--- config.mk ---
export PLATFORM = ihp-sg13g2
export DESIGN_NAME = sar_adc_seq
export DESIGN_NICKNAME = d
export VERILOG_FILES = /design/src/rtl/sar_adc_pkg.sv /design/src/rtl/sar_adc_tmr.sv /design/src/rtl/sar_adc_seq.sv
export SDC_FILE = /design/constraint.sdc
export NUM_CORES = 1
export LEC_CHECK = 0
export ABC_AREA = 1
export BUFFER_PORTS_ARGS = -buffer_cell sg13g2_buf_2
export CAP_MARGIN = 20
export CELL_PAD_IN_SITES_DETAIL_PLACEMENT = 0
export CELL_PAD_IN_SITES_GLOBAL_PLACEMENT = 1
export CORE_ASPECT_RATIO = 0.6
export CORE_MARGIN = 24
export CORE_UTILIZATION = 44
export DETAILED_ROUTE_END_ITERATION = 12
export GPL_TIMING_DRIVEN = 0
export HOLD_SLACK_MARGIN = 0.03
export PLACE_DENSITY = 0.91
export SLEW_MARGIN = 20
export SYNTH_ARGS = -nofsm -noshare
export SYNTH_HDL_FRONTEND = slang
export SYNTH_HIERARCHICAL = 1
export SYNTH_SLANG_ARGS = --single-unit
--- constraint.sdc ---
create_clock -name clk -period 2.1 [get_ports clk]
set_clock_uncertainty 0.1 [all_clocks]
set_input_delay 0.21 -clock clk [delete_from_list [all_inputs] [get_ports clk]]
set_output_delay 0.21 -clock clk [all_outputs]
set_load 0.02 [all_outputs]
--- src/rtl/sar_adc_pkg.sv ---
// sar_adc_pkg: shared FSM states, default timing and helpers for the SAR sequencer
package sar_adc_pkg;
  typedef enum logic [2:0] {S_IDLE, S_RST, S_GAP_A, S_SMPL, S_GAP_H, S_CONV, S_DONE} state_e;
  localparam int DEF_N_CHNL   = 14;
  localparam int DEF_DAC_W    = 10;
  localparam int DEF_T_RST    = 4;
  localparam int DEF_T_GAP    = 1;
  localparam int DEF_T_SMPL   = 8;
  localparam int DEF_T_SETTLE = 3;
  localparam int TMR_W        = 8;
  function automatic logic [7:0] onehot2idx(input logic [63:0] oh);
    onehot2idx = '0;
    for (int i = 0; i < 64; i++) if (oh[i]) onehot2idx = 8'(i);
  endfunction
endpackage

--- src/rtl/sar_adc_tmr.sv ---
// sar_adc_tmr: loadable down-counter; done_o marks the last cycle of a timed interval
module sar_adc_tmr import sar_adc_pkg::*; #(
  parameter int W = TMR_W
) (
  input  logic         clk,
  input  logic         srstz,
  input  logic         ld_i,
  input  logic [W-1:0] val_i,
  output logic         done_o
);
  logic [W-1:0] cnt_q;
  // The load cycle is itself the first cycle of the interval, hence val-2 here.
  always_ff @(posedge clk or negedge srstz)
    if (!srstz) cnt_q <= '0;
    else if (ld_i) cnt_q <= (val_i > W'(1)) ? val_i - W'(2) : '0;
    else if (cnt_q != '0) cnt_q <= cnt_q - W'(1);
  assign done_o = ld_i ? (val_i <= W'(1)) : (cnt_q == '0);
endmodule

--- src/rtl/sar_adc_seq.sv ---
// sar_adc_seq: multi-channel SAR sequencer driving the S/H, channel mux and DAC of the analog macro
module sar_adc_seq import sar_adc_pkg::*; #(
  parameter  int N_CHNL   = DEF_N_CHNL,
  parameter  int DAC_W    = DEF_DAC_W,
  parameter  int T_RST    = DEF_T_RST,
  parameter  int T_GAP    = DEF_T_GAP,
  parameter  int T_SMPL   = DEF_T_SMPL,
  parameter  int T_SETTLE = DEF_T_SETTLE,
  localparam int CW       = $clog2(N_CHNL)
) (
  input  logic              clk,
  input  logic              srstz,
  input  logic              start,
  input  logic              mode_cont,
  input  logic              stop,
  input  logic              mode_cmp,
  input  logic [N_CHNL-1:0] chnl_en,
  input  logic [DAC_W-1:0]  cmp_code,
  input  logic              comp_o,
  output logic [N_CHNL-1:0] dac_sel,
  output logic              sh_rst,
  output logic              sh_hold,
  output logic [DAC_W-1:0]  dac_code,
  output logic              busy,
  output logic              res_vld,
  output logic [CW-1:0]     res_chnl,
  output logic [DAC_W-1:0]  res_code
);
  localparam int BW = $clog2(DAC_W);
  state_e            st_q;
  logic [1:0]        sync_q;
  logic [N_CHNL-1:0] en_q, above, nxt_m;
  logic [CW-1:0]     ch_q;
  logic              cmp_q, stop_pend_q, tmr_ld_q, tmr_done, comp_sync;
  logic [DAC_W-1:0]  code_q, kept;
  logic [BW-1:0]     bit_q;
  logic [TMR_W-1:0]  tmr_val_q;

  function automatic logic [CW-1:0] first_ch(input logic [N_CHNL-1:0] m);
    return CW'(onehot2idx(64'(m & (~m + N_CHNL'(1)))));
  endfunction

  sar_adc_tmr #(.W(TMR_W)) u_tmr (
    .clk    (clk),
    .srstz  (srstz),
    .ld_i   (tmr_ld_q),
    .val_i  (tmr_val_q),
    .done_o (tmr_done)
  );

  always_ff @(posedge clk or negedge srstz)
    if (!srstz) sync_q <= '0;
    else sync_q <= {sync_q[0], comp_o};

  assign comp_sync = sync_q[1];

  always_comb begin
    above = en_q & ~(((N_CHNL'(1) << ch_q) << 1) - N_CHNL'(1));
    nxt_m = |above ? above : en_q;
    kept  = comp_sync ? dac_code : dac_code & ~(DAC_W'(1) << bit_q);
  end

  always_ff @(posedge clk or negedge srstz) begin
    if (!srstz) begin
      st_q        <= S_IDLE;
      dac_sel     <= '0;
      sh_rst      <= 1'b0;
      sh_hold     <= 1'b1;
      dac_code    <= '0;
      busy        <= 1'b0;
      res_vld     <= 1'b0;
      res_chnl    <= '0;
      res_code    <= '0;
      en_q        <= '0;
      ch_q        <= '0;
      cmp_q       <= 1'b0;
      code_q      <= '0;
      bit_q       <= '0;
      stop_pend_q <= 1'b0;
      tmr_ld_q    <= 1'b0;
      tmr_val_q   <= '0;
    end else begin
      tmr_ld_q    <= 1'b0;
      res_vld     <= 1'b0;
      stop_pend_q <= (st_q != S_IDLE) && (stop_pend_q || stop);
      case (st_q)
        S_IDLE: if (start && |chnl_en) begin
          en_q      <= chnl_en;
          cmp_q     <= mode_cmp;
          code_q    <= cmp_code;
          ch_q      <= first_ch(chnl_en);
          busy      <= 1'b1;
          sh_rst    <= 1'b1;
          st_q      <= S_RST;
          tmr_ld_q  <= 1'b1;
          tmr_val_q <= TMR_W'(T_RST);
        end
        S_RST: if (tmr_done) begin
          sh_rst    <= 1'b0;
          st_q      <= S_GAP_A;
          tmr_ld_q  <= 1'b1;
          tmr_val_q <= TMR_W'(T_GAP);
        end
        S_GAP_A: if (tmr_done) begin
          dac_sel   <= N_CHNL'(1) << ch_q;
          sh_hold   <= 1'b0;
          st_q      <= S_SMPL;
          tmr_ld_q  <= 1'b1;
          tmr_val_q <= TMR_W'(T_SMPL);
        end
        S_SMPL: if (tmr_done) begin
          sh_hold   <= 1'b1;
          st_q      <= S_GAP_H;
          tmr_ld_q  <= 1'b1;
          tmr_val_q <= TMR_W'(1 + T_GAP);
        end
        // Hold is already asserted on entry, so the channel opens one cycle later.
        S_GAP_H: begin
          dac_sel <= '0;
          if (tmr_done) begin
            dac_code  <= cmp_q ? code_q : DAC_W'(1) << (DAC_W - 1);
            bit_q     <= BW'(DAC_W - 1);
            st_q      <= S_CONV;
            tmr_ld_q  <= 1'b1;
            tmr_val_q <= TMR_W'(T_SETTLE);
          end
        end
        S_CONV: if (tmr_done) begin
          if (cmp_q || bit_q == '0) begin
            res_vld  <= 1'b1;
            res_chnl <= ch_q;
            res_code <= cmp_q ? DAC_W'(comp_sync) : kept;
            dac_code <= '0;
            st_q     <= S_DONE;
          end else begin
            dac_code  <= kept | (DAC_W'(1) << (bit_q - 1'b1));
            bit_q     <= bit_q - 1'b1;
            tmr_ld_q  <= 1'b1;
            tmr_val_q <= TMR_W'(T_SETTLE);
          end
        end
        S_DONE: if (!stop_pend_q && (|above || mode_cont)) begin
          ch_q      <= first_ch(nxt_m);
          sh_rst    <= 1'b1;
          st_q      <= S_RST;
          tmr_ld_q  <= 1'b1;
          tmr_val_q <= TMR_W'(T_RST);
        end else begin
          busy <= 1'b0;
          st_q <= S_IDLE;
        end
        default: st_q <= S_IDLE;
      endcase
    end
  end
endmodule

Word-level counts from Yosys, hierarchy flattened
Index checks and enable logic that the tools add are counted.
{"block": "classes", "muxes": 182, "n_lt_le_gt_ge": 2, "addsub": 6, "n_shift": 3, "eq_ne": 16, "reduce_logical": 33, "n_bitwise": 9}
{"cell": "4-bit two-way mux", "count": 129}
{"cell": "64-bit by 1-bit adder with 64-bit output (second input constant)", "count": 2}
{"cell": "14-bit by 64-bit AND with 64-bit output", "count": 2}
{"cell": "14-bit NOT with 64-bit output", "count": 2}
{"cell": "8-bit two-way mux", "count": 11}
{"cell": "10-bit two-way mux", "count": 6}
{"cell": "8-bit case mux with 7 select lines", "count": 1}
{"cell": "14-bit two-way mux", "count": 2}
{"cell": "14-bit case mux with 2 select lines", "count": 1}
{"cell": "14-bit OR reduction", "count": 2}
{"cell": "3-bit two-way mux", "count": 7}
{"cell": "3-bit case mux with 7 select lines", "count": 1}
{"cell": "2-bit inequality test (second input constant)", "count": 10}
{"cell": "10-bit case mux with 2 select lines", "count": 1}
{"cell": "1-bit by 4-bit << shifter with 10-bit output (first input constant)", "count": 2}
{"cell": "1-bit two-way mux", "count": 17}
{"cell": "4-bit case mux with 2 select lines", "count": 2}
{"cell": "3-bit AND reduction", "count": 5}
{"cell": "14-bit AND", "count": 1}
{"cell": "14-bit NOT", "count": 1}
{"cell": "1-bit by 4-bit << shifter with 14-bit output (first input constant)", "count": 1}
{"cell": "14-bit by 1-bit subtractor with 14-bit output (second input constant)", "count": 1}
{"cell": "10-bit AND", "count": 1}
{"cell": "10-bit NOT", "count": 1}
{"cell": "other kinds (27)", "count": 42}
{"block": "word_totals", "in_bits": 31, "register_bits": 98}

Longest topological paths before layout
Gate-level depths: netlist of run 1.
{"block": "depth", "word_depth": 74, "mapped_depth": 21}

Hierarchy
The synthesis of run 1 kept the hierarchy.
{"mod": "sar_adc_seq", "instances": 1, "cells_each": 586, "area_per_inst_um2": 8402.0, "seq_area_each_um2": 4213.0}
{"mod": "sar_adc_tmr", "instances": 1, "cells_each": 76, "area_per_inst_um2": 961.6, "seq_area_each_um2": 391.9}

Least setup slack after synthesis of run 1
No wires, ideal clock.
{"block": "synth_timing", "path_kind": "reg2reg", "from": "reg tmr_val_q[1]", "to": "reg dac_sel[6]", "t_arrival_ns": 1.580, "setup_time_ns": 0.117, "t_required_ns": 1.883, "path_stages_with_launch": 14, "path_slack_ns": 0.303, "period_less_slack_ns": 1.797, "path_buffers": 1, "cell_sequence": "dfrbpq_1 > nor2_1 > nand4_1 > nor2_1 > a21oi_1 > a21oi_1 > inv_1 > nor2_1 > nand3_1 > buf_1 > nor2_1 > inv_1 > nor3_1 > a21o_1"}
{"block": "synth_via", "elab_chain_len": 4}
{"item": "from (decl)", "line": "sar_adc_seq.sv:37", "rtl": "logic [TMR_W-1:0] tmr_val_q;"}
{"item": "from (signal assigned)", "line": "sar_adc_seq.sv:96", "rtl": "tmr_val_q <= TMR_W'(T_RST);"}
{"item": "from (signal assigned)", "line": "sar_adc_seq.sv:102", "rtl": "tmr_val_q <= TMR_W'(T_GAP);"}
{"item": "from (signal assigned)", "line": "sar_adc_seq.sv:109", "rtl": "tmr_val_q <= TMR_W'(T_SMPL);"}
{"item": "8-bit by 1-bit <= comparator with 1-bit output", "line": "sar_adc_tmr.sv:17", "rtl": "assign done_o = ld_i ? (val_i <= W'(1)) : (cnt_q == '0);"}
{"item": "1-bit two-way mux", "line": "sar_adc_tmr.sv:17"}
{"item": "named net tmr_done", "line": "sar_adc_seq.sv:34", "rtl": "logic cmp_q, stop_pend_q, tmr_ld_q, tmr_done, comp_sync;"}
{"item": "2-bit inequality test (no source line)"}
{"item": "2-bit AND reduction (no source line)"}
{"item": "to (signal assigned)", "line": "sar_adc_seq.sv:105", "rtl": "dac_sel <= N_CHNL'(1) << ch_q;"}
{"item": "to (decl)", "line": "sar_adc_seq.sv:20", "rtl": "output logic [N_CHNL-1:0] dac_sel,"}
The timed path passes the listed nets, and every way through them passes these cells.
A chain may end at the register's enable or synchronous reset.

Worst setup path after layout of run 1
{"block": "layout_timing", "from": "reg ch_q[0]", "to": "reg ch_q[0]"}
{"block": "layout_via", "elab_chain_len": 74, "elab_cells_between_ends": 78, "cone_classes": "2 x add/sub; 1 x eq/ne; 1 x shift; 66 x mux; 4 x bitwise; 4 x reduce/logical"}
{"item": "from (decl)", "line": "sar_adc_seq.sv:33", "rtl": "logic [CW-1:0] ch_q;"}
{"item": "from (signal assigned)", "line": "sar_adc_seq.sv:91", "rtl": "ch_q <= first_ch(chnl_en);"}
{"item": "from (signal assigned)", "line": "sar_adc_seq.sv:143", "rtl": "ch_q <= first_ch(nxt_m);"}
{"item": "1-bit by 4-bit << shifter with 14-bit output (*)"}
{"item": "14-bit by 1-bit subtractor with 14-bit output (*)", "line": "sar_adc_seq.sv:58", "rtl": "above = en_q & ~(((N_CHNL'(1) << ch_q) << 1) - N_CHNL'(1));"}
{"item": "14-bit NOT (*)", "line": "sar_adc_seq.sv:58"}
{"item": "14-bit AND (*)", "line": "sar_adc_seq.sv:58"}
{"item": "14-bit OR reduction", "line": "sar_adc_seq.sv:59, sar_adc_seq.sv:142"}
{"item": "14-bit two-way mux", "line": "sar_adc_seq.sv:59", "rtl": "nxt_m = |above ? above : en_q;"}
{"item": "14-bit NOT with 64-bit output", "line": "sar_adc_seq.sv:40", "rtl": "return CW'(onehot2idx(64'(m & (~m + N_CHNL'(1)))));"}
{"item": "64-bit by 1-bit adder with 64-bit output", "line": "sar_adc_seq.sv:40"}
{"item": "14-bit by 64-bit AND with 64-bit output", "line": "sar_adc_seq.sv:40"}
{"item": "1-bit two-way mux", "line": "sar_adc_pkg.sv:13", "rtl": "for (int i = 0; i < 64; i++) if (oh[i]) onehot2idx = 8'(i);"}
{"item": "4-bit two-way mux (62 in a row)", "line": "sar_adc_pkg.sv:13"}
{"item": "4-bit two-way mux", "line": "sar_adc_seq.sv:142", "rtl": "S_DONE: if (!stop_pend_q && (|above || mode_cont)) begin"}
{"item": "4-bit case mux with 2 select lines", "line": "sar_adc_seq.sv:86", "rtl": "case (st_q)"}
Mark *: on every way between the ends. The rest lies on a longest branch, timed or not. The select of a mux whose other input is x is not followed.

==> run_summary.xml, run 1 <==
<?xml version="1.0" encoding="UTF-8"?>
<metrics>
  <group name="status">
    <metric name="outcome" unit="">complete, but fails checks</metric>
    <metric name="failing_checks" unit="">max-fanout violations</metric>
  </group>
  <group name="timing">
    <metric name="post-route-period-util" unit="">0.978</metric>
    <metric name="setup_viol_count_final" unit="">0</metric>
    <metric name="fmaxAchievable" unit="GHz">0.487</metric>
    <metric name="period_needed" unit="ns">2.05</metric>
    <metric name="maxSlewHeadroom" unit="">0.841</metric>
    <metric name="final.setup.tns" unit="ns">0</metric>
    <metric name="pins_over_their_fanout_limit" unit="">1</metric>
    <metric name="finalMaxSlewViolations" unit="">0</metric>
    <metric name="fin_hold_viols" unit="">0</metric>
    <metric name="transition_time_at_the_pin_with_the_least_slew_margin" unit="ns">0.399</metric>
    <metric name="hold_ws" unit="ns">0.0474</metric>
    <metric name="crit_path_setup_slack_layout" unit="ns">0.0453</metric>
  </group>
  <group name="finish">
    <metric name="postLayoutCellArea" unit="µm²">11900</metric>
    <metric name="final_cell_count_no_fill" unit="">843</metric>
    <metric name="drive_above_1_share" unit="">0.202</metric>
    <metric name="post-route-util" unit="">0.577</metric>
    <metric name="area_delta_synth_final" unit="%">27.0</metric>
    <metric name="antennaDiodeCount" unit="">0</metric>
    <metric name="finalNetCount" unit="">874</metric>
  </group>
  <group name="setup_path">
    <metric name="critPathCaptureType" unit="">flop</metric>
    <metric name="setup.worst_path.start_class" unit="">flop</metric>
    <metric name="critPathSlowestCell" unit="">dfrbpq_2</metric>
    <metric name="length_in_cells_of_the_worst_reg_to_reg_path" unit="">19</metric>
    <metric name="crit_path_cell_trace" unit="">buf_16, inv_1, nand3_1, nand3_1, nand2_2, nand2_2, nor2_2, buf_1, a21o_1, nor2_1, nor2b_2, nand3_1, buf_2, buf_1, nor2b_1, nor2_1, nand2_1, nand2_2, nand2_1</metric>
    <metric name="critical_path_class" unit="">flop to flop</metric>
    <metric name="timing.critical_path.required" unit="ns">2.19</metric>
    <metric name="critPathMaxStageDelay" unit="ns">0.20</metric>
    <metric name="data_arrival_time_of_the_critical_path" unit="ns">2.14</metric>
    <metric name="critical_path.max_fanout" unit="">7</metric>
  </group>
  <group name="clock_network">
    <metric name="deepest_clock_path_buffer_count" unit="">2</metric>
    <metric name="numCtsBuffers" unit="">17</metric>
    <metric name="cts_tree" unit="">built</metric>
    <metric name="worst_skew_pair.late_latency" unit="ns">0.30</metric>
    <metric name="cts_num_sinks" unit="">94</metric>
    <metric name="ctsRootBufferMaster" unit="">buf_8</metric>
    <metric name="ctsHtreeMaxLevel" unit="">4</metric>
    <metric name="clkTransAtPathRegs" unit="ns">0.03</metric>
  </group>
  <group name="floorplan">
    <metric name="tapCellCount" unit="">0</metric>
    <metric name="io_pins" unit="">73</metric>
    <metric name="horizontal_die_dimension" unit="µm">236</metric>
    <metric name="row_count" unit="">29</metric>
    <metric name="start_util" unit="">0.454</metric>
    <metric name="die_y" unit="µm">161</metric>
    <metric name="dieArea" unit="µm²">38000</metric>
    <metric name="core_area" unit="µm²">20600</metric>
  </group>
  <group name="logic_synthesis">
    <metric name="synth_top_area_share" unit="">0.492</metric>
    <metric name="ys_seq_area_frac" unit="">0.492</metric>
    <metric name="synthTopCellsByArea" unit="">dfrbpq_1, nand2_1, o21ai_1</metric>
    <metric name="yosys_most_used_dff" unit="">dfrbpq_1</metric>
    <metric name="synth_seq_cells" unit="">94</metric>
    <metric name="synth_area_leader_cell" unit="">dfrbpq_1</metric>
    <metric name="synthMostInstantiatedCell" unit="">inv_1</metric>
    <metric name="netlist-cell-type-count" unit="">32</metric>
    <metric name="ys_top_cells_by_count" unit="">inv_1, nand2_1, dfrbpq_1, nor2_1, o21ai_1</metric>
    <metric name="instance_count_of_the_mapped_netlist" unit="">662</metric>
    <metric name="post_synth_instance_area" unit="µm²">9360</metric>
    <metric name="postSynthAreaPerCell" unit="µm²">14.1</metric>
    <metric name="yosysWarningCount" unit="">4</metric>
  </group>
  <group name="detailed_routing">
    <metric name="detailedRoute.firstPassIterationCount" unit="">4</metric>
    <metric name="route.vias.total" unit="">4952</metric>
    <metric name="drt_first_iter_violations" unit="">342</metric>
    <metric name="wire_per_inst" unit="µm">26.3</metric>
    <metric name="wl" unit="µm">22200</metric>
    <metric name="drc" unit="">0</metric>
    <metric name="drt.antenna.violating_nets" unit="">0</metric>
    <metric name="avgViaCountPerCell" unit="">5.87</metric>
  </group>
  <group name="hold_path">
    <metric name="count_of_cells_along_the_worst_hold_path" unit="">3</metric>
    <metric name="min_path_type" unit="">input pin to flop</metric>
  </group>
  <group name="placed_design">
    <metric name="hpwl" unit="µm">17100</metric>
    <metric name="pre_cts_ws" unit="ns">-0.476</metric>
    <metric name="numPortBuffers" unit="">72</metric>
    <metric name="dpl-instance-area" unit="µm²">10300</metric>
    <metric name="dpl.cell_count" unit="">773</metric>
    <metric name="place.gp.congestion" unit="">0.500</metric>
  </group>
  <group name="global_route">
    <metric name="antenna_found_initial" unit="">0</metric>
    <metric name="overflow" unit="">0</metric>
    <metric name="grt_start_max_net_pins" unit="">17</metric>
    <metric name="track_usage" unit="">0.0779</metric>
    <metric name="grt_first_pass_wirelength" unit="µm">34400</metric>
    <metric name="grt_pass1_vias" unit="">5354</metric>
  </group>
  <group name="power">
    <metric name="irDropWorstVdd" unit="mV">10.2</metric>
    <metric name="p_per_area" unit="nW/µm²">698</metric>
    <metric name="power.static_leakage" unit="nW">628</metric>
    <metric name="finalPower" unit="mW">8.31</metric>
  </group>
  <group name="run">
    <metric name="max_cap_violations" unit="">0</metric>
  </group>
</metrics>
[cell families after synthesis]
family / after synthesis / synth area share
mux: 11 / 0.0213
simple gates: 276 / 0.242
xor+xnor: 5 / 0.00775
compound gates: 143 / 0.145
other cells: 1 / 0.000775
flops: 94 / 0.492
buf+inv: 132 / 0.0915
[final cells by class]
type | instances | area [µm²]
Clock inverter | 2 | 10.9
Tie cell | 8 | 58.1
Clock buffer | 17 | 749
Fill cell | 1124 | 8730
Multi-Input combinational cell | 435 | 3990
Timing Repair Buffer | 156 | 1630
Inverter | 113 | 646
Sequential cell | 94 | 4610
Buffer | 18 | 196
[final timing paths]
kind,slack [ns],endpoint,from
max in group asynchronous,0.66,code_q[4]$_DFFE_PN0P_,srstz
setup / recovery,0.05,ch_q[0]$_DFFE_PN0P_,ch_q[0]$_DFFE_PN0P_
min in group asynchronous,0.21,st_q[2]$_DFFE_PN0P_,srstz
hold reg to reg,0.09,sync_q[1]$_DFF_PN0_,sync_q[0]$_DFF_PN0_
hold / removal,0.05,en_q[9]$_DFFE_PN0P_,chnl_en[9]
setup reg to reg,0.05,ch_q[0]$_DFFE_PN0P_,ch_q[0]$_DFFE_PN0P_
[routing by layer]
layer   vias to the layer above  track usage  wire length (µm)
Metal5                        -            0                24
Metal4                        4      0.00137               472
Metal1                     2556            -                 -
Metal3                       80        0.148             11500
Metal2                     2312        0.163             10200
[cells in the final DEF (no fill, tap or decap)]
cell type,netlist,final
inv_8,1,1
nand3b_1,2,2
nor2_2,10,16
a21o_1,6,6
nor4_1,2,2
nand2b_1,5,4
a21oi_2,2,7
nand3_1,32,32
buf_16,1,18
a21oi_1,55,50
nor3_1,14,14
buf_4,1,3
tielo,1,8
nand4_1,4,4
nor3_2,3,3
dfrbpq_2,0,3
dfrbpq_1,94,91
inv_1,108,108
nor2b_1,10,9
buf_1,14,58
nand2_1,100,89
xnor2_1,5,5
nor2_1,78,72
buf_2,1,80
a22oi_1,13,13
inv_4,1,2
and2_1,2,2
mux2_1,11,11
nand2b_2,0,1
inv_2,3,4
nor2b_2,3,4
dlygate4sd3_1,0,26
buf_8,2,6
o21ai_1,67,67
nand2_2,11,22
[flip-flops by register name, indices dropped and copies added, names as in the netlist, 2 cells and up]
register and count:
ch_q 4, en_q 14, res_chnl 4, bit_q 4
sync_q 2, res_code 10, code_q 10, dac_code 10
dac_sel 14, st_q 3, u_tmr/cnt_q 8, tmr_val_q 4
[report_power, final]
part           internal, mW  switching (mW)  total (mW)
sequential             3.43           0.325        3.75
combinational          1.15            1.72        2.87
clock                  1.14           0.541        1.68
[critical path: cells and delay by family, from the launching register on]
| kind | cells | cell delay (ns) |
|---|---|---|
| AOI/OAI and AO/OA | 1 | 0.12 |
| buffers and inverters | 5 | 0.40 |
| DFF | 1 | 0.20 |
| and+or+nand+nor | 13 | 1.13 |
[repair_timing]
action                     in CTS  in global routing
setup buffers                   8                 18
hold buffers                   26                  0
pin swaps                       7                 20
gates resized for setup        10                 39
setup endpoints to repair      42                 41
hold endpoints to repair       26                  0
Power figures use the tool's default switching activity.
==> inputs of run 2 (changes only) <==
--- a/config.mk
+++ b/config.mk
@@ -17,6 +17,7 @@
 export GPL_TIMING_DRIVEN = 0
 export HOLD_SLACK_MARGIN = 0.03
 export PLACE_DENSITY = 0.91
+export RECOVER_POWER = 100
 export SLEW_MARGIN = 20
 export SYNTH_ARGS = -nofsm -noshare
 export SYNTH_HDL_FRONTEND = slang
==> constraint.sdc (replaced) <==
create_clock -name clk -period 2.06 [get_ports clk]
set_clock_uncertainty 0.1 [all_clocks]
set_input_delay 0.206 -clock clk [delete_from_list [all_inputs] [get_ports clk]]
set_output_delay 0.206 -clock clk [all_outputs]
set_load 0.02 [all_outputs]
==> run 2 against run 1 <==
Against the previous run:
- the run ends with max-fanout violations, negative setup slack unresolved
- non-clock buffer count up 60
- combinational power up 13%
- via count up 6.8%
- utilization up 2.1 points
- setup slack worse by 0.088 ns
- count of clock-buffer cells in the layout unchanged
- register-to-register slack worse by 0.09 ns
- critical path depth up 4
- clock power about the same
- first-iteration DRC count down 0.58%
- largest cell class unchanged
- highest routed layer unchanged
==> run_summary.xml, run 2 (synthesis gave the netlist of run 1 again) <==
<?xml version="1.0" encoding="UTF-8"?>
<metrics>
  <group name="timing">
    <metric name="maxSlewHeadroom" unit="">0.836</metric>
    <metric name="crit_path_setup_slack_layout" unit="ns">-0.0429</metric>
    <metric name="transition_time_at_the_pin_with_the_least_slew_margin" unit="ns">0.411</metric>
    <metric name="fmaxAchievable" unit="GHz">0.476</metric>
    <metric name="setup_viol_count_final" unit="">1</metric>
    <metric name="post-route-period-util" unit="">1.02</metric>
    <metric name="fin_hold_viols" unit="">0</metric>
    <metric name="pins_over_their_fanout_limit" unit="">1</metric>
    <metric name="finalMaxSlewViolations" unit="">0</metric>
    <metric name="period_needed" unit="ns">2.10</metric>
    <metric name="final.setup.tns" unit="ns">-0.0429</metric>
    <metric name="setup_repair_after_global_routing_missed_its_margin" unit="">yes</metric>
  </group>
  <group name="finish">
    <metric name="largest_registers" unit="">dac_sel x14, en_q x14</metric>
    <metric name="postLayoutCellArea" unit="µm²">12300</metric>
    <metric name="finalNetCount" unit="">934</metric>
    <metric name="layout.cells.most_common_list" unit="">buf_1, inv_1, dfrbpq_1</metric>
    <metric name="final.fill_count" unit="">1119</metric>
    <metric name="antennaDiodeCount" unit="">0</metric>
    <metric name="multi_input_comb_area" unit="µm²">4020</metric>
    <metric name="drive_above_1_share" unit="">0.154</metric>
    <metric name="final_cell_count_no_fill" unit="">903</metric>
    <metric name="area_delta_synth_final" unit="%">31.6</metric>
    <metric name="layout_commonest_cell" unit="">buf_1</metric>
    <metric name="ff_latch_area" unit="µm²">4610</metric>
  </group>
  <group name="detailed_routing">
    <metric name="drt_first_iter_violations" unit="">340</metric>
    <metric name="route.vias.total" unit="">5291</metric>
    <metric name="wirelength_metal2" unit="µm">10800</metric>
    <metric name="drc" unit="">0</metric>
    <metric name="wl_metal4" unit="µm">919</metric>
    <metric name="wl" unit="µm">23400</metric>
    <metric name="wl_metal3" unit="µm">11600</metric>
    <metric name="detailedRoute.firstPassIterationCount" unit="">4</metric>
    <metric name="wire_per_inst" unit="µm">25.9</metric>
    <metric name="avgViaCountPerCell" unit="">5.86</metric>
    <metric name="drt.antenna.violating_nets" unit="">0</metric>
  </group>
  <group name="global_route">
    <metric name="grt_first_pass_wirelength" unit="µm">35100</metric>
    <metric name="track_usage" unit="">0.0795</metric>
    <metric name="grt_pass1_vias" unit="">5458</metric>
    <metric name="grt_start_max_net_pins" unit="">17</metric>
    <metric name="overflow" unit="">0</metric>
    <metric name="antenna_found_initial" unit="">0</metric>
  </group>
  <group name="setup_path">
    <metric name="critPathSlowestCell" unit="">dfrbpq_2</metric>
    <metric name="critPathMaxStageDelay" unit="ns">0.20</metric>
    <metric name="timing.critical_path.required" unit="ns">2.13</metric>
    <metric name="endpoint_of_the_lowest_slack_register_to_register_path" unit="">dac_sel[0]$_DFFE_PN0P_</metric>
    <metric name="worst_path_most_repeated_cell" unit="">buf_1</metric>
    <metric name="crit_end" unit="">dac_sel[0]$_DFFE_PN0P_</metric>
    <metric name="launch_point_of_the_worst_reg_to_reg_path" unit="">ch_q[3]$_DFFE_PN0P_</metric>
    <metric name="critical_path_class" unit="">flop to flop</metric>
    <metric name="data_arrival_time_of_the_critical_path" unit="ns">2.18</metric>
    <metric name="critPathCaptureType" unit="">flop</metric>
    <metric name="r2r_setup_slack" unit="ns">-0.04</metric>
    <metric name="setup.worst_path.start_class" unit="">flop</metric>
    <metric name="crit_path_cell_trace" unit="">buf_16, inv_8, nand2_2, buf_1, inv_2, buf_1, buf_1, buf_1, buf_1, buf_1, buf_1, buf_1, buf_1, buf_1, buf_1, buf_1, buf_1, buf_1, buf_1, buf_1, buf_1, a21oi_1, a21oi_1</metric>
    <metric name="critical_path.max_fanout" unit="">5</metric>
    <metric name="worstSetupStartpoint" unit="">ch_q[3]$_DFFE_PN0P_</metric>
    <metric name="length_in_cells_of_the_worst_reg_to_reg_path" unit="">23</metric>
  </group>
  <group name="floorplan">
    <metric name="io_pins" unit="">73</metric>
    <metric name="horizontal_die_dimension" unit="µm">236</metric>
    <metric name="dieArea" unit="µm²">38000</metric>
    <metric name="row_count" unit="">29</metric>
    <metric name="core_area" unit="µm²">20600</metric>
    <metric name="die_y" unit="µm">161</metric>
    <metric name="start_util" unit="">0.454</metric>
    <metric name="tapCellCount" unit="">0</metric>
  </group>
  <group name="placed_design">
    <metric name="numPortBuffers" unit="">72</metric>
    <metric name="dpl-instance-area" unit="µm²">10300</metric>
    <metric name="dpl.cell_count" unit="">773</metric>
    <metric name="pre_cts_ws" unit="ns">-0.516</metric>
    <metric name="hpwl" unit="µm">17100</metric>
    <metric name="place.gp.congestion" unit="">0.500</metric>
  </group>
  <group name="power">
    <metric name="p_per_area" unit="nW/µm²">712</metric>
    <metric name="irDropWorstVdd" unit="mV">12.6</metric>
    <metric name="power.static_leakage" unit="nW">601</metric>
  </group>
  <group name="hold_path">
    <metric name="min_path_type" unit="">input pin to flop</metric>
    <metric name="count_of_cells_along_the_worst_hold_path" unit="">3</metric>
  </group>
  <group name="clock_network">
    <metric name="clkTransAtPathRegs" unit="ns">0.03</metric>
    <metric name="worst_skew_pair.late_latency" unit="ns">0.30</metric>
    <metric name="ctsRootBufferMaster" unit="">buf_8</metric>
    <metric name="cts_tree" unit="">built</metric>
    <metric name="deepest_clock_path_buffer_count" unit="">2</metric>
    <metric name="cts_num_sinks" unit="">94</metric>
    <metric name="numCtsBuffers" unit="">17</metric>
    <metric name="ctsHtreeMaxLevel" unit="">4</metric>
  </group>
  <group name="status">
    <metric name="outcome" unit="">complete, but fails checks</metric>
    <metric name="failing_checks" unit="">max-fanout violations, negative setup slack</metric>
  </group>
  <group name="run">
    <metric name="max_cap_violations" unit="">0</metric>
  </group>
</metrics>
run 2: cell count changes in the layout (fill, tap and decap cells not counted), sizes merged:
| cell | previous run | this run |
|---|---|---|
| buf | 165 | 225 |
run 2: routing by layer:
layer   GRT usage  share of wire  vias up
Metal3      0.149           0.50      160
Metal1          -              -     2678
Metal4    0.00332          0.039        3
Metal2      0.167           0.46     2450
Metal5          0        0.00056        -
run 2: how the worst min path moves through the flow:
stage                                    from                  end  slack (ns)
final                              chnl_en[9]  en_q[9]$_DFFE_PN0P_        0.05
after detailed placement  sync_q[0]$_DFF_PN0_  sync_q[1]$_DFF_PN0_        0.09
after global placement    sync_q[0]$_DFF_PN0_  sync_q[1]$_DFF_PN0_        0.09
after global routing               chnl_en[9]  en_q[9]$_DFFE_PN0P_        0.03
after CTS                          chnl_en[9]  en_q[9]$_DFFE_PN0P_        0.03
after floorplan           sync_q[0]$_DFF_PN0_  sync_q[1]$_DFF_PN0_        0.08
run 2: timing repair:
item                                   4_1_cts  5_1_grt
setup endpoints to repair                   46       56
pin swaps                                   10       29
hold buffers                                26        0
gates resized for setup                     13       53
endpoints found under the hold margin       26        0
setup buffers                               29       62
run 2: layout make-up:
type / count / area share
Sequential cell: 94 / 0.375
Multi-Input combinational cell: 435 / 0.326
Timing Repair Buffer: 216 / 0.163
Clock buffer: 17 / 0.0608
Inverter: 113 / 0.0524
Buffer: 18 / 0.0174
Tie cell: 8 / 0.00471
Clock inverter: 2 / 0.000884
run 2: stage by stage:
step                total power, mW   util  hold slack, ns
detailed placement             6.45  0.499          0.0850
floorplan                      5.55      -          0.0836
global placement               6.32  0.488          0.0850
finish                         8.77  0.597          0.0462
CTS                            8.33  0.570          0.0311
global route                   9.25  0.597          0.0312
run 2: critical path: cells and delay by family, from the launching register on:
kind	cells	cell delay, ns
buffers and inverters	20	1.37
AO/OA/AOI/OAI	2	0.18
AND/OR/NAND/NOR	1	0.10
flip-flops	1	0.20
run 2: report_power, final:
group          switching [mW]  internal (mW)
sequential              0.330           3.50
combinational            1.91           1.32
clock                   0.548           1.16
